<file path="config.mk">
export PLATFORM = asap7
export DESIGN_NAME = press_run_ctrl
export DESIGN_NICKNAME = d
export VERILOG_FILES = /design/src/rtl/press_run_ctrl_pkg.sv /design/src/rtl/press_run_ctrl_lap_buf.sv /design/src/rtl/press_run_ctrl.sv
export SDC_FILE = /design/constraint.sdc
export NUM_CORES = 1
export LEC_CHECK = 0
export BUFFER_PORTS_ARGS = -buffer_cell BUFx2_ASAP7_75t_R
export CORE_MARGIN = 0.75
export CORE_UTILIZATION = 60
export CORNER = BC
export CTS_CLUSTER_DIAMETER = 5
export DETAILED_ROUTE_END_ITERATION = 16
export PLACE_DENSITY = 0.88
export SETUP_SLACK_MARGIN = 15.0
export SYNTH_ARGS = -nofsm -noshare
export SYNTH_HDL_FRONTEND = slang
export SYNTH_SLANG_ARGS = --single-unit
</file>
<file path="constraint.sdc">
# times in ps, capacitances in fF
create_clock -name TFF_clk -period 475 [get_ports TFF_clk]
set_input_delay 142.5 -clock TFF_clk [delete_from_list [all_inputs] [get_ports TFF_clk]]
set_output_delay 142.5 -clock TFF_clk [all_outputs]
set_load 1 [all_outputs]
</file>
<file path="src/rtl/press_run_ctrl_pkg.sv">
// Shared definitions for the stopwatch run-control / lap-capture stage:
// state encoding, lap word layout and default buffer depth.
package press_run_ctrl_pkg;

  typedef enum logic [1:0] {
    IDLE = 2'd0,
    RUN  = 2'd1,
    STOP = 2'd2,
    HALT = 2'd3
  } state_t;

  localparam int LAP_TW        = 16;
  localparam int DEFAULT_DEPTH = 4;

  // Lap word layout: dsec [15:12], sec [11:8], secd [7:4], secm [3:0]
  typedef struct packed {
    logic [3:0] dsec;
    logic [3:0] sec;
    logic [3:0] secd;
    logic [3:0] secm;
  } lap_t;

endpackage

</file>
<file path="src/rtl/press_run_ctrl_lap_buf.sv">
// Lap register file: one synchronous write port, one combinational read port,
// cleared asynchronously by clrn.
module press_run_ctrl_lap_buf
  import press_run_ctrl_pkg::*;
#(
  parameter int  DEPTH = DEFAULT_DEPTH,
  parameter int  TW    = LAP_TW,
  localparam int AW    = $clog2(DEPTH)
) (
  input  logic          TFF_clk,
  input  logic          clrn,
  input  logic          we,
  input  logic [AW-1:0] wr_ptr,
  input  logic [TW-1:0] time_bcd,
  input  logic [AW-1:0] rd_addr,
  output logic [TW-1:0] rd_data
);

  logic [TW-1:0] mem_r [DEPTH];

  // Entry storage with asynchronous clear
  always_ff @(posedge TFF_clk or negedge clrn) begin
    if (!clrn) begin
      for (int i = 0; i < DEPTH; i++) begin
        mem_r[i] <= {TW{1'b0}};
      end
    end else if (we) begin
      mem_r[wr_ptr] <= time_bcd;
    end
  end

  assign rd_data = mem_r[rd_addr];

endmodule

</file>
<file path="src/rtl/press_run_ctrl.sv">
// Key-press driven run/stop FSM for the stopwatch: drives the count enable,
// captures lap times on every stop and latches terminally on counter overflow.
module press_run_ctrl
  import press_run_ctrl_pkg::*;
#(
  parameter int  DEPTH = DEFAULT_DEPTH,
  parameter int  TW    = LAP_TW,
  localparam int AW    = $clog2(DEPTH)
) (
  input  logic          TFF_clk,
  input  logic          clrn,
  input  logic [TW-1:0] time_bcd,
  input  logic          ovf,
  input  logic [AW-1:0] rd_idx,
  output logic          enable,
  output logic [TW-1:0] lap_time,
  output logic [AW:0]   lap_cnt,
  output logic          halted
);

  localparam logic [AW:0]   CNT_FULL = (AW+1)'(DEPTH);
  localparam logic [AW:0]   CNT_ONE  = (AW+1)'(1);
  localparam logic [AW-1:0] PTR_ONE  = AW'(1);

  state_t        state_r;
  state_t        state_nxt_s;
  logic          capture_s;
  logic [AW-1:0] wr_ptr_r;
  logic [AW-1:0] rd_addr_s;
  logic [TW-1:0] rd_data_s;
  logic          rd_valid_s;

  // Next state and capture strobe; overflow outranks any press
  always_comb begin
    state_nxt_s = state_r;
    capture_s   = 1'b0;
    if (ovf && (state_r != HALT)) begin
      state_nxt_s = HALT;
      capture_s   = 1'b1;
    end else begin
      case (state_r)
        IDLE:    state_nxt_s = RUN;
        RUN: begin
          state_nxt_s = STOP;
          capture_s   = 1'b1;
        end
        STOP:    state_nxt_s = RUN;
        HALT:    state_nxt_s = HALT;
        default: state_nxt_s = IDLE;
      endcase
    end
  end

  // State, registered outputs, write pointer and saturating lap count
  always_ff @(posedge TFF_clk or negedge clrn) begin
    if (!clrn) begin
      state_r  <= IDLE;
      enable   <= 1'b0;
      halted   <= 1'b0;
      wr_ptr_r <= {AW{1'b0}};
      lap_cnt  <= {(AW+1){1'b0}};
    end else begin
      state_r <= state_nxt_s;
      enable  <= (state_nxt_s == RUN);
      halted  <= (state_nxt_s == HALT);
      if (capture_s) begin
        wr_ptr_r <= wr_ptr_r + PTR_ONE;
        lap_cnt  <= (lap_cnt == CNT_FULL) ? CNT_FULL : lap_cnt + CNT_ONE;
      end
    end
  end

  // Newest-first read address; indices past the valid count read as zero
  always_comb begin
    rd_addr_s  = wr_ptr_r - PTR_ONE - rd_idx;
    rd_valid_s = ({1'b0, rd_idx} < lap_cnt);
    lap_time   = rd_valid_s ? rd_data_s : {TW{1'b0}};
  end

  press_run_ctrl_lap_buf #(
    .DEPTH (DEPTH),
    .TW    (TW)
  ) u_lap_buf (
    .TFF_clk  (TFF_clk),
    .clrn     (clrn),
    .we       (capture_s),
    .wr_ptr   (wr_ptr_r),
    .time_bcd (time_bcd),
    .rd_addr  (rd_addr_s),
    .rd_data  (rd_data_s)
  );

endmodule

</file>
<file path="asap7_excerpts/config.mk">
# Some lines of asap7/config.mk
# The design's config.mk overrides what is set with ?=.
export DONT_USE_CELLS          = *x1p*_ASAP7* *xp*_ASAP7*
export DONT_USE_CELLS          += SDF* ICG*
export MIN_ROUTING_LAYER       ?= M2
export MIN_CLK_ROUTING_LAYER   ?= M4
export MAX_ROUTING_LAYER       ?= M7
</file>
<file path="asap7_excerpts/tech.lef">
# Some lines of asap7/lef/asap7_tech_1x_201209.lef
LAYER M2
  TYPE ROUTING ;
  DIRECTION HORIZONTAL ;
  WIDTH 0.018 ;
  PITCH 0.045 0.036 ;
END M2
LAYER M3
  TYPE ROUTING ;
  DIRECTION VERTICAL ;
  PITCH 0.036 ;
  WIDTH 0.018 ;
END M3
LAYER M4
  TYPE ROUTING ;
  DIRECTION HORIZONTAL ;
  PITCH 0.048 ;
  WIDTH 0.024 ;
END M4
LAYER M5
  TYPE ROUTING ;
  DIRECTION VERTICAL ;
  PITCH 0.048 ;
  WIDTH 0.024 ;
END M5
LAYER M6
  TYPE ROUTING ;
  DIRECTION HORIZONTAL ;
  PITCH 0.064 ;
  WIDTH 0.032 ;
END M6
LAYER M7
  TYPE ROUTING ;
  DIRECTION VERTICAL ;
  PITCH 0.064 ;
  WIDTH 0.032 ;
  TYPE ROUTING ;
  DIRECTION VERTICAL ;
END M7
# Some lines of asap7/lef/asap7sc7p5t_28_R_1x_220121a.lef
SITE asap7sc7p5t
  CLASS CORE ;
  SIZE 0.054 BY 0.270 ;
END asap7sc7p5t
</file>
<file path="asap7_excerpts/setRC.tcl">
# Some lines of asap7/setRC.tcl
# Resistance in kohm and capacitance in fF, per um of wire. Final timing uses extracted values instead.
set_layer_rc -layer M2 -resistance 4.62311E-02 -capacitance 1.84542E-01
set_layer_rc -layer M3 -resistance 3.63251E-02 -capacitance 1.53955E-01
set_layer_rc -layer M4 -resistance 2.03083E-02 -capacitance 1.89434E-01
set_layer_rc -layer M5 -resistance 1.93005E-02 -capacitance 1.71593E-01
set_layer_rc -layer M6 -resistance 1.18619E-02 -capacitance 1.76146E-01
set_layer_rc -layer M7 -resistance 1.25311E-02 -capacitance 1.47030E-01
set_wire_rc -signal -resistance 3.23151E-02 -capacitance 1.73323E-01
set_wire_rc -clock -resistance 5.13971E-02 -capacitance 1.44549E-01
</file>
<file path="asap7_excerpts/cells.lib">
/* Parts of the Liberty data used for synthesis and timing (excerpt, values as in the source).
   Cells: for some kinds of gate, the type with the most instances after synthesis (run 1). Some
   cells of the worst setup path after layout (run 1) are included. Delay tables are given for some
   arcs of that path. Where several tables fit an arc's edges, the slowest sets its delay; tables
   that set no delay on this path are left out. Further tables are examples, with their first few
   index points only. Units and nominal conditions, the same in each file, are given once.
   Everything else is left out. */
/* asap7/lib/NLDM/asap7sc7p5t_AO_RVT_FF_nldm_211120.lib.gz */
library (asap7sc7p5t_AO_RVT_FF_nldm_211120) {
  delay_model : table_lookup;
  capacitive_load_unit (1,ff);
  leakage_power_unit : "1pW";
  time_unit : "1ps";
  voltage_unit : "1V";
  nom_temperature : 0;
  nom_voltage : 0.77;
  operating_conditions (PVT_0P77V_0C) {
    process : 1;
    temperature : 0;
    voltage : 0.77;
  }
  cell (AO21x1_ASAP7_75t_R) {
    area : 0.08748;
    leakage_power () {
      value : 82.0151;
    }
    pin (Y) {
      direction : output;
      function : "(A1 * A2) + (B)";
    }
    pin (A1) {
      direction : input;
      capacitance : 0.620008;
      rise_capacitance : 0.620008;
      fall_capacitance : 0.611597;
    }
    pin (A2) {
      direction : input;
      capacitance : 0.634173;
      rise_capacitance : 0.634173;
      fall_capacitance : 0.634001;
    }
    pin (B) {
      direction : input;
      capacitance : 0.634463;
      rise_capacitance : 0.626818;
      fall_capacitance : 0.634463;
    }
  }
}
/* asap7/lib/NLDM/asap7sc7p5t_INVBUF_RVT_FF_nldm_220122.lib.gz */
library (asap7sc7p5t_INVBUF_RVT_FF_nldm_211120) {
  lu_table_template (delay_template_7x7_x1) {
    variable_1 : input_net_transition;
    variable_2 : total_output_net_capacitance;
  }
  cell (BUFx2_ASAP7_75t_R) {
    area : 0.0729;
    pin (Y) {
      direction : output;
      function : "A";
      timing () {
        related_pin : "A";
        timing_sense : positive_unate;
        timing_type : combinational;
        cell_fall (delay_template_7x7_x1) {
          index_1 ("5, 10, 20, 40, 80, 160, 320");
          index_2 ("1.44, 2.88, 5.76, 11.52, 23.04, 46.08, 92.16");
          values ( \
            "13.3951, 15.6055, 19.421, 26.363, 39.8217, 66.6058, 120.096", \
            "15.033, 17.2451, 21.0313, 27.9712, 41.4448, 68.2199, 121.71", \
            "18.1586, 20.3794, 24.1683, 31.066, 44.5322, 71.325, 124.821", \
            "22.9131, 25.2633, 29.1814, 36.1697, 49.6531, 76.4239, 129.922", \
            "29.5341, 32.0679, 36.0939, 43.2757, 56.7233, 83.4518, 136.725", \
            "38.7051, 41.5085, 45.8997, 53.2235, 66.7106, 93.3994, 146.873", \
            "51.8613, 55.0698, 59.9474, 67.7138, 81.4166, 108.192, 161.789" \
          );
        }
      }
    }
    pin (A) {
      direction : input;
      capacitance : 0.577042;
      rise_capacitance : 0.577042;
      fall_capacitance : 0.576706;
    }
  }
  cell (INVx1_ASAP7_75t_R) {
    area : 0.04374;
    leakage_power () {
      value : 32.6162;
    }
    pin (Y) {
      direction : output;
      function : "!A";
    }
    pin (A) {
      direction : input;
      capacitance : 0.683716;
      rise_capacitance : 0.683678;
      fall_capacitance : 0.683716;
    }
  }
}
/* asap7/lib/NLDM/asap7sc7p5t_OA_RVT_FF_nldm_211120.lib.gz */
library (asap7sc7p5t_OA_RVT_FF_nldm_211120) {
  lu_table_template (delay_template_7x7_x1) {
    variable_1 : input_net_transition;
    variable_2 : total_output_net_capacitance;
  }
  cell (OA211x2_ASAP7_75t_R) {
    area : 0.11664;
    pin (Y) {
      direction : output;
      function : "(A1 * B * C) + (A2 * B * C)";
      timing () {
        related_pin : "B";
        timing_sense : positive_unate;
        timing_type : combinational;
        when : "(A1 * A2 * C)";
        cell_fall (delay_template_7x7_x1) {
          index_1 ("5, 10, 20, 40, 80, 160, 320");
          index_2 ("1.44, 2.88, 5.76, 11.52, 23.04, 46.08, 92.16");
          values ( \
            "25.5709, 28.4498, 33.0229, 40.6906, 54.6497, 81.6411, 135.344", \
            "27.1545, 30.0301, 34.6137, 42.2793, 56.2518, 83.2508, 136.919", \
            "30.2822, 33.1619, 37.7473, 45.4664, 59.4371, 86.4662, 140.152", \
            "37.2423, 40.0897, 44.6696, 52.339, 66.1468, 93.1346, 146.809", \
            "48.6831, 51.7503, 56.5542, 64.3494, 78.3568, 105.297, 158.872", \
            "65.2794, 68.6959, 73.9071, 82.1731, 96.3258, 123.216, 176.919", \
            "90.0987, 93.9446, 99.7867, 108.586, 123.282, 150.49, 204.032" \
          );
        }
      }
    }
    pin (A1) {
      direction : input;
      capacitance : 0.541166;
      rise_capacitance : 0.536639;
      fall_capacitance : 0.541166;
    }
    pin (A2) {
      direction : input;
      capacitance : 0.570419;
      rise_capacitance : 0.570067;
      fall_capacitance : 0.570419;
    }
    pin (B) {
      direction : input;
      capacitance : 0.437017;
      rise_capacitance : 0.437017;
      fall_capacitance : 0.430291;
    }
    pin (C) {
      direction : input;
      capacitance : 0.447261;
      rise_capacitance : 0.447261;
      fall_capacitance : 0.439142;
    }
  }
}
/* asap7/lib/NLDM/asap7sc7p5t_SEQ_RVT_FF_nldm_220123.lib */
library (asap7sc7p5t_SEQ_RVT_FF_nldm_220123) {
  power_lut_template (passive_power_template_7x1) {
    variable_1 : input_transition_time;
  }
  cell (DFFASRHQNx1_ASAP7_75t_R) {
    area : 0.37908;
    leakage_power () {
      value : 190.671;
    }
    pin (QN) {
      direction : output;
      function : "IQN";
    }
    pin (CLK) {
      direction : input;
      capacitance : 0.503152;
      rise_capacitance : 0.503152;
      fall_capacitance : 0.502958;
      internal_power () {
        when : "(!D * !RESETN * !SETN * !QN)";
        rise_power (passive_power_template_7x1) {
          index_1 ("5, 10, 20");
          values ( \
            "0.3345, 0.32966, 0.324972" \
          );
        }
      }
    }
    pin (D) {
      direction : input;
      capacitance : 0.623429;
      rise_capacitance : 0.623429;
      fall_capacitance : 0.620511;
    }
    pin (RESETN) {
      direction : input;
      capacitance : 0.802909;
      rise_capacitance : 0.802909;
      fall_capacitance : 0.800303;
    }
    pin (SETN) {
      direction : input;
      capacitance : 1.16446;
      rise_capacitance : 1.16211;
      fall_capacitance : 1.16446;
    }
    ff (IQN,IQNN) {
      clear : "!SETN";
      clocked_on : "CLK";
      next_state : "!D";
      preset : "!RESETN";
    }
  }
}
</file>
; Cells and area after synthesis (run 1), for the excerpt's cell types
[synth_cells_by_type]
columns = lib_cell, count, area_um2
row1 = DFFASRHQNx1, 73, 27.673
row2 = INVx1, 68, 2.974
row3 = AO21x1, 59, 5.161
row4 = BUFx2, 24, 1.750
row5 = OA211x2, 16, 1.866
row6 = types not in the excerpt (22), 175, 18.385
row7 = total, 415, 57.810

; Worst setup path after layout (run 1), arc by arc
; Extracted parasitics: loads include the wires, and delays are computed at the effective capacitance, not at the whole load.
[layout_path_start]
path_kind = input port to output port
input_arrival_ps = 142.5
[layout_arcs]
columns = lib_cell, arc, edge_in_out, input_wire_delay_ps, input_transition_ps, fanout, load_cap_fF, cell_delay_ps
row1 = BUFx2, A to Y, rise to rise, 0.0, 0.2, 5, 4.94, 16.2
row2 = XOR2x2, B to Y, rise to rise, 0.7, 18.7, 8, 7.97, 37.6
row3 = BUFx3, A to Y, rise to rise, 0.9, 30.6, 11, 14.65, 28.8
row4 = NAND2x1, B to Y, rise to fall, 4.4, 37.2, 1, 0.81, 9.2
row5 = AO21x1, A1 to Y, fall to fall, 0.1, 12.2, 1, 0.59, 16.0
row6 = OA211x2, B to Y, fall to fall, 0.0, 7.2, 1, 0.70, 24.8
row7 = BUFx2, A to Y, fall to fall, 0.1, 9.7, 1, 1.30, 14.7
[layout_path_end]
arrival_ps = 296.0
required_time_ps = 332.5
setup_slack_ps = 36.5

==> impl_metrics.env, run 1 <==
export IMPL_status="finished clean"
export IMPL_syn_inst=415
export IMPL_avgViaCountPerCell=7.30
export IMPL_hold_depth=1
export IMPL_dpl_cell_area_sq_um=63.6
export IMPL_timing_rr_end="u_lap_buf.mem_r[1]$_DFFE_PN0P_"
export IMPL_avgSynthCellArea_sq_um=0.139
export IMPL_r2r_start="wr_ptr_r[1]$_DFFE_PN0P_"
export IMPL_cts_buffers=9
export IMPL_antenna_cells=0
export IMPL_wl_m4_um=183
export IMPL_yosysTopAreaCell="DFFASRHQNx1"
export IMPL_maxSlewHeadroom_pct=16.9
export IMPL_worst_ep_arrival_time_ps=296
export IMPL_hold_viol_final=0
export IMPL_gr_total_overflow=0
export IMPL_rsz0062_at_grt="no"
export IMPL_first_global_vias=4066
export IMPL_cts_setup_buffers=0
export IMPL_ant_nets=0
export IMPL_wl_um=1200
export IMPL_drv_cap=0
export IMPL_clk_latency_ps=47
export IMPL_fmax_ghz=2.28
export IMPL_die_area_sq_um=128
export IMPL_yosys_warnings=1
export IMPL_grt_usage_pct=12.1
export IMPL_drive_above_1_share_pct=20.8
export IMPL_initialDrtViolationCount=152
export IMPL_hold_buffers=0
export IMPL_via_count=4285
export IMPL_crit_type="in2out"
export IMPL_dieWidth_um=11.3
export IMPL_min_to="u_lap_buf.mem_r[0]$_DFFE_PN0P_"
export IMPL_slew_viol_final=0
export IMPL_synth_top_area_share_pct=47.9
export IMPL_cp_required_ps=333
export IMPL_post_dp_hpwl_um=716
export IMPL_critPathLaunch="rd_idx[0]"
export IMPL_regToRegSetupSlack_ps=138
export IMPL_yosysSeqAreaShare_pct=47.9
export IMPL_initial_core_util_pct=60.9
export IMPL_cts_resized=0
export IMPL_final_fill_count=476
export IMPL_cts_tree="done"
export IMPL_end_kind="output port"
export IMPL_rr_worst_depth=4
export IMPL_drtPass1Iterations=4
export IMPL_grt_pass1_wl_um=1960
export IMPL_fin_worst_skew_ps=4.17
export IMPL_synthTopCellsByArea="DFFASRHQNx1 (48%), AO21x1 (8.9%), AND4x1 (8.5%)"
export IMPL_cts_sinks=73
export IMPL_ys_seq_elements=73
export IMPL_critPathLaunchType="primary input"
export IMPL_setup_tns_ps=0
export IMPL_path_clk_slew_ps=27
export IMPL_drc_errors=0
export IMPL_final_cell_area_sq_um=65.3
export IMPL_syn_area_sq_um=57.8
export IMPL_path_max_fanout=11
export IMPL_ir_drop_v=0.00278
export IMPL_io_pins=42
export IMPL_finalCritPeriodShare_pct=92.3
export IMPL_final_util_pct=68.7
export IMPL_fin_nets=531
export IMPL_die_h_um=11.3
export IMPL_htree_levels=3
export IMPL_ys_types=27
export IMPL_cts_root_buf="BUFx2"
export IMPL_setup_violations=0
export IMPL_fp_row_count=36
export IMPL_grt_max_degree=74
export IMPL_hold_path_class="reg2reg"
export IMPL_portBuffers=41
export IMPL_wl_m3_um=604
export IMPL_core_area_sq_um=95.0
export IMPL_clockBufferDepth=2
export IMPL_wire_per_inst_um=2.04
export IMPL_gp_congestion=0.556
export IMPL_min_from="u_lap_buf.mem_r[0]$_DFFE_PN0P_"
export IMPL_syn_to_final_growth_pct=12.9
export IMPL_tightest_slew_ps=266
export IMPL_wl_m2_um=376
export IMPL_leakage_uw=0.0317
export IMPL_fin_crit_ps=439
export IMPL_powerDensity_mw_per_mm2=7600
==> cell type report <==
type                       instances  area (sq um)  share of cell area (%)
clock buffer                      13          1.47                    2.26
clock inverter                     3         0.233                   0.357
inverter                          68          2.97                    4.56
multi-input combinational        240          24.3                    37.2
sequential                        73          27.7                    42.4
tap                               72          2.10                    3.22
tie                               73          3.19                    4.89
timing repair buffer              45          3.34                    5.12
==> through the flow <==
stage	total power (uW)	instances	worst slack (ps)	hold WS (ps)
floorplan	306	487	74.0	36.3
global placement	338	571	40.7	39.0
detailed placement	339	571	39.2	40.0
CTS	495	587	38.9	40.5
global route	510	587	32.9	41.2
finish	496	587	36.5	40.1
==> report_power, final <==
part           total, uW  switching (uW)  internal (uW)
logic                157            85.9           70.6
clock network        160            84.2           76.2
registers            179            10.4            169
==> registers in the layout, summed over array words and instances (netlist names) <==
signal / flops
enable: 1
lap_cnt: 3
halted: 1
wr_ptr_r: 2
u_lap_buf.mem_r: 64
state_r: 2
==> cells in the mapped netlist (all sizes together) <==
library cell	number
OA21	17
AO21	59
TIEHI	1
DFFASRHQN	73
OAI21	3
OR3	4
XNOR2	5
XOR2	2
AO222	1
OR4	16
BUF	33
NOR3	1
AND2	5
AND4	48
AOI21	24
NOR2	3
AO221	1
NAND2	31
INV	68
AND3	3
OA211	16
OA22	1
==> per-layer routing <==
layer	share of wire (%)	GRT usage, %
M3	50	25.6
M5	2.8	2.97
M2	31	28.0
M6	0	0
M4	15	2.86
M7	0	0
==> how the worst max path moves through the flow <==
stage	to	slack, ps
3_3_place_gp	lap_time[15]	41
6_report	lap_time[9]	36
4_1_cts	lap_time[3]	39
3_5_place_dp	lap_time[15]	39
2_1_floorplan	lap_time[10]	74
5_1_grt	lap_time[3]	33
==> cells by family after synthesis <==
group           after synthesis  synth area share [%]
compound gates              122                  21.4
simple gates                111                  18.6
buf+inv                     101                  10.0
flops                        73                  47.9
xor+xnor                      7                  1.97
other cells                   1                0.0757
==> cells in the final DEF, fill, tap and decap left out, types with 2 or more instances in the layout <==
| cell | count |
|---|---|
| DFFASRHQNx1 | 73 |
| TIEHIx1 | 73 |
| INVx1 | 68 |
| AO21x1 | 59 |
| BUFx2 | 50 |
| AND4x1 | 48 |
| NAND2x1 | 31 |
| AOI21x1 | 24 |
| OA21x2 | 17 |
| OA211x2 | 16 |
| OR4x1 | 16 |
| AND2x2 | 4 |
| XNOR2x2 | 4 |
| OR3x1 | 4 |
| BUFx3 | 4 |
| NOR2x1 | 3 |
| AND3x1 | 3 |
| OAI21x1 | 3 |
| XOR2x2 | 2 |
| BUFx12 | 2 |
| BUFx8 | 2 |
| INVx3 | 2 |
==> worst max-delay path: stages <==
cell and delay, ps:
BUFx2 16, XOR2x2 38, BUFx3 29, NAND2x1 9, AO21x1 16, OA211x2 25
BUFx2 15
Note: power is estimated with default switching activity, not from simulation.
==> run 2, diff against run 1 <==
Settings changed: CORE_ASPECT_RATIO from default to 1.2, CORE_MARGIN 0.75 to 1.5.
==> run 2 against run 1 <==
  * Combinational power is essentially flat
  * Clock skew fell by 0.51 ps
  * Core utilization increased by 0.91 points
  * Via count grew 0.89%
  * Sequential share of layout area about the same
  * Global-route usage shrank 2.8 points
  * Critical path depth did not move
  * Critical path type unchanged
==> impl_metrics.env, run 2 (synthesis gave the netlist of run 1 again) <==
export IMPL_cp_slowest_cell="XOR2x2"
export IMPL_crit_family="buffers and inverters"
export IMPL_cts_resized=0
export IMPL_initial_core_util_pct=61.6
export IMPL_drc_errors=0
export IMPL_worst_ep_arrival_time_ps=299
export IMPL_dieWidth_um=12.0
export IMPL_regToRegSetupSlack_ps=150
export IMPL_cts_sinks=73
export IMPL_clk_latency_ps=47
export IMPL_tightest_slew_ps=243
export IMPL_ir_drop_v=0.00193
export IMPL_cts_setup_buffers=0
export IMPL_rsz0062_at_grt="no"
export IMPL_hold_path_class="reg2reg"
export IMPL_final_setup_worst_slack_ps=33.9
export IMPL_first_global_vias=3968
export IMPL_timing_rr_end="u_lap_buf.mem_r[8]$_DFFE_PN0P_"
export IMPL_clockBufferDepth=2
export IMPL_path_max_fanout=10
export IMPL_rr_worst_depth=4
export IMPL_wl_um=1240
export IMPL_maxSlewHeadroom_pct=24.0
export IMPL_dp_cells=577
export IMPL_final_util_pct=69.6
export IMPL_crit_type="in2out"
export IMPL_cp_required_ps=333
export IMPL_r2r_start="wr_ptr_r[0]$_DFFE_PN0P_"
export IMPL_critPathLaunchType="primary input"
export IMPL_io_pins=42
export IMPL_portBuffers=41
export IMPL_path_common_cell="BUFx2"
export IMPL_final_cell_mix="DFFASRHQNx1 (73), TIEHIx1 (73), INVx1 (68)"
export IMPL_finalCritPeriodShare_pct=92.9
export IMPL_setup_violations=0
export IMPL_final_seq_area_sq_um=27.7
export IMPL_crit_chain="BUFx2, XOR2x2, BUFx3, NAND2x1, AO21x1, OA211x2, BUFx2"
export IMPL_die_area_sq_um=164
export IMPL_gr_total_overflow=0
export IMPL_initialDrtViolationCount=161
export IMPL_regMostFlops="u_lap_buf.mem_r"
export IMPL_cts_buffers=9
export IMPL_grt_pass1_wl_um=1970
export IMPL_htree_levels=3
export IMPL_critical_path_max_stage_delay_ps=42
export IMPL_setup_tns_ps=0
export IMPL_gp_congestion=0.554
export IMPL_cp_endpoint="lap_time[15]"
export IMPL_fin_nets=531
export IMPL_slew_viol_final=0
export IMPL_fmax_ghz=2.27
export IMPL_stdcell_count=593
export IMPL_fin_crit_ps=441
export IMPL_place_ws_ps=35.4
export IMPL_drtPass1Iterations=4
export IMPL_largest_registers="u_lap_buf.mem_r: 64 flops, lap_cnt: 3 flops"
export IMPL_via_count=4323
export IMPL_hold_buffers=0
export IMPL_cts_root_buf="BUFx2"
export IMPL_path_clk_slew_ps=27
export IMPL_powerDensity_mw_per_mm2=7440
export IMPL_status="finished clean"
export IMPL_largest_register_ffs=64
export IMPL_post_dp_hpwl_um=795
export IMPL_ant_nets=0
export IMPL_core_area_sq_um=93.8
export IMPL_end_kind="output port"
export IMPL_syn_to_final_growth_pct=13.0
export IMPL_hold_viol_final=0
export IMPL_antenna_cells=0
export IMPL_whs_ps=40.3
export IMPL_cp_num_buf_inv=3
export IMPL_final_fill_count=482
export IMPL_drive_above_1_share_pct=20.8
export IMPL_grt_usage_pct=9.30
export IMPL_fin_worst_skew_ps=3.67
export IMPL_leakage_uw=0.0316
export IMPL_drv_cap=0
export IMPL_fp_row_count=39
export IMPL_die_h_um=13.8
export IMPL_avgViaCountPerCell=7.29
export IMPL_wire_per_inst_um=2.08
export IMPL_multi_input_area_sq_um=24.3
export IMPL_grt_max_degree=74
export IMPL_cts_tree="done"
export IMPL_critPathLaunch="rd_idx[0]"
export IMPL_worst_path_stages=7
-- run 2: changes by cell type in the layout (fill, tap and decap cells not counted) --
| cell | previous run | this run |
|---|---|---|
| INVx5 | 0 | 1 |
| BUFx12 | 2 | 1 |
| BUFx2 | 50 | 51 |
| INVx3 | 2 | 1 |
-- run 2: worst reg2reg max path, stage by stage, from the launching register on --
cell and delay [ps]:
DFFASRHQNx1 80, BUFx3 52, INVx1 74, AND3x1 75, OA21x2 31
-- run 2: layer usage --
metal / up-vias / global-route usage [%] / wire, um
M7: - / 0 / 0
M6: 0 / 0 / 0
M5: 0 / 2.80 / 26
M4: 31 / 1.79 / 155
M3: 390 / 19.5 / 651
M2: 2361 / 21.3 / 403
M1: 1541 / - / -
-- run 2: worst min-delay path by stage --
stage	start	endpoint	slack, ps	cells after the start
floorplan	u_lap_buf.mem_r[7]$_DFFE_PN0P_	u_lap_buf.mem_r[7]$_DFFE_PN0P_	36	1
global placement	u_lap_buf.mem_r[7]$_DFFE_PN0P_	u_lap_buf.mem_r[7]$_DFFE_PN0P_	38	1
detailed placement	u_lap_buf.mem_r[7]$_DFFE_PN0P_	u_lap_buf.mem_r[7]$_DFFE_PN0P_	39	1
CTS	u_lap_buf.mem_r[7]$_DFFE_PN0P_	u_lap_buf.mem_r[7]$_DFFE_PN0P_	40	1
global route	u_lap_buf.mem_r[7]$_DFFE_PN0P_	u_lap_buf.mem_r[7]$_DFFE_PN0P_	41	1
finish	u_lap_buf.mem_r[7]$_DFFE_PN0P_	u_lap_buf.mem_r[7]$_DFFE_PN0P_	40	1
-- run 2: layout make-up --
type	count	area share, %
clock buffers	13	2.01
clock inverters	3	0.402
inverters	68	4.55
multi-input cells	240	37.2
flip-flops and latches	73	42.4
well taps	78	3.48
tie cells	73	4.89
repair buffers	45	5.11
-- run 2: power breakdown --
| group | internal (uW) | switching [uW] | leakage, uW |
|---|---|---|---|
| sequential | 169 | 10.3 | 0.00797 |
| combinational | 70.7 | 87.3 | 0.0224 |
| clock | 65.3 | 84.0 | 0.00116 |
| total | 305 | 182 | 0.0316 |
-- run 2: through the flow --
stage	cell area (sq um)	power, uW
floorplan	61.0	306
global placement	63.7	339
detailed placement	63.7	341
CTS	65.3	486
global route	65.3	501
finish	65.3	486
==> run 3, diff against run 2 <==
Settings changed: CORE_MARGIN 1.5 to 1, SKIP_LAST_GASP from default to 1.
==> run 3 against run 2 <==
  * Combinational power about the same
  * Register-to-register slack got worse by 6 ps
  * Critical path depth did not move
  * Clock skew up 0.30 ps
  * Non-clock buffer count rose by 1
  * Worst hold slack got worse by 1.1 ps
==> impl_metrics.env, run 3 (synthesis gave the netlist of run 1 again) <==
export IMPL_drv_cap=0
export IMPL_portBuffers=41
export IMPL_cp_required_ps=333
export IMPL_path_common_cell="BUFx2"
export IMPL_io_pins=42
export IMPL_gr_total_overflow=0
export IMPL_drive_above_1_share_pct=20.9
export IMPL_post_dp_hpwl_um=749
export IMPL_regMostFlops="u_lap_buf.mem_r"
export IMPL_status="finished clean"
export IMPL_stdcell_count=594
export IMPL_cp_slowest_cell="AO222x2"
export IMPL_cts_setup_buffers=0
export IMPL_rsz0062_at_grt="no"
export IMPL_path_clk_slew_ps=26
export IMPL_cts_root_buf="BUFx2"
export IMPL_grt_usage_pct=10.9
export IMPL_syn_to_final_growth_pct=13.3
export IMPL_die_area_sq_um=140
export IMPL_wl_m4_um=171
export IMPL_setup_violations=0
export IMPL_wl_m3_um=646
export IMPL_hold_path_class="reg2reg"
export IMPL_ir_drop_v=0.00204
export IMPL_hold_buffers=0
export IMPL_wl_um=1210
export IMPL_cp_num_buf_inv=3
export IMPL_cts_sinks=73
export IMPL_powerDensity_mw_per_mm2=7520
export IMPL_wl_m2_um=373
export IMPL_leakage_uw=0.0318
export IMPL_tightest_slew_ps=254
export IMPL_first_global_vias=3931
export IMPL_crit_chain="BUFx2, XOR2x2, BUFx3, AO222x2, OA21x2, NOR3x1, BUFx2"
export IMPL_largest_register_ffs=64
export IMPL_drc_errors=0
export IMPL_path_max_fanout=16
export IMPL_slew_viol_final=0
export IMPL_initial_core_util_pct=61.6
export IMPL_clockBufferDepth=2
export IMPL_via_count=4254
export IMPL_die_h_um=12.8
export IMPL_critPathLaunchType="primary input"
export IMPL_maxSlewHeadroom_pct=20.6
export IMPL_worst_ep_arrival_time_ps=293
export IMPL_htree_levels=3
export IMPL_fmax_ghz=2.30
export IMPL_clk_latency_ps=47
export IMPL_ant_nets=0
export IMPL_end_kind="output port"
export IMPL_setup_tns_ps=0
export IMPL_hold_depth=1
export IMPL_final_util_pct=69.8
export IMPL_fin_crit_ps=435
export IMPL_crit_type="in2out"
export IMPL_fp_row_count=39
export IMPL_cts_buffers=9
export IMPL_finalCritPeriodShare_pct=91.7
export IMPL_fin_worst_skew_ps=3.97
export IMPL_antenna_cells=0
export IMPL_whs_ps=39.2
export IMPL_final_seq_area_sq_um=27.7
export IMPL_critical_path_max_stage_delay_ps=36
export IMPL_grt_pass1_wl_um=1960
export IMPL_drtPass1Iterations=4
export IMPL_hold_viol_final=0
export IMPL_final_fill_count=517
export IMPL_crit_family="buffers and inverters"
export IMPL_final_cell_mix="DFFASRHQNx1 (73), TIEHIx1 (73), INVx1 (68)"
export IMPL_initialDrtViolationCount=146
export IMPL_core_area_sq_um=93.8
export IMPL_grt_max_degree=74
export IMPL_largest_registers="u_lap_buf.mem_r: 64 flops, lap_cnt: 3 flops"
export IMPL_fin_nets=532
export IMPL_gp_congestion=0.559
export IMPL_cts_tree="done"
export IMPL_avgViaCountPerCell=7.16
export IMPL_wire_per_inst_um=2.04
export IMPL_multi_input_area_sq_um=24.3
export IMPL_worst_path_stages=7
export IMPL_cts_resized=0
export IMPL_dieWidth_um=11.0
export IMPL_dp_cells=578
export IMPL_rr_worst_depth=4
==> run 3: report_power, final <==
| group | switching [uW] | leakage [uW] | internal [uW] | total [uW] |
|---|---|---|---|---|
| registers | 8.84 | 0.00797 | 169 | 177 |
| clock network | 83.7 | 0.00126 | 71.9 | 156 |
| logic | 88.8 | 0.0226 | 70.7 | 160 |
==> run 3: routing by layer <==
metal	vias up	share of wire, %	track usage, %
M1	1543	-	-
M2	2292	31	24.3
M3	394	53	23.2
M4	25	14	3.27
M5	0	1.8	2.34
M6	0	0	0
M7	-	0	0
==> run 3: cell type report <==
class                      count  share of cell area (%)
sequential                    73                    42.3
multi-input combinational    240                    37.1
timing repair buffer          46                    5.23
tie                           73                    4.88
inverter                      68                    4.54
tap                           78                    3.47
clock buffer                  13                    2.16
clock inverter                 3                   0.378
==> run 3: worst paths after layout <==
| kind | start | endpoint | slack [ps] |
|---|---|---|---|
| setup / recovery | rd_idx[0] | lap_time[7] | 40 |
| hold / removal | u_lap_buf.mem_r[7]$_DFFE_PN0P_ | u_lap_buf.mem_r[7]$_DFFE_PN0P_ | 39 |
| setup reg to reg | wr_ptr_r[1]$_DFFE_PN0P_ | u_lap_buf.mem_r[12]$_DFFE_PN0P_ | 144 |
| hold reg to reg | u_lap_buf.mem_r[7]$_DFFE_PN0P_ | u_lap_buf.mem_r[7]$_DFFE_PN0P_ | 39 |
| max in group asynchronous | clrn | u_lap_buf.mem_r[9]$_DFFE_PN0P_ | 284 |
| min in group asynchronous | clrn | u_lap_buf.mem_r[0]$_DFFE_PN0P_ | 135 |
==> run 3: through the flow <==
step	setup WS [ps]	instance area, sq um	total power [uW]
after floorplan	74.0	61.0	306
after global placement	40.1	63.8	339
after detailed placement	39.3	63.8	341
final	39.6	65.5	492
after CTS	38.8	65.5	492
after global routing	34.3	65.5	507
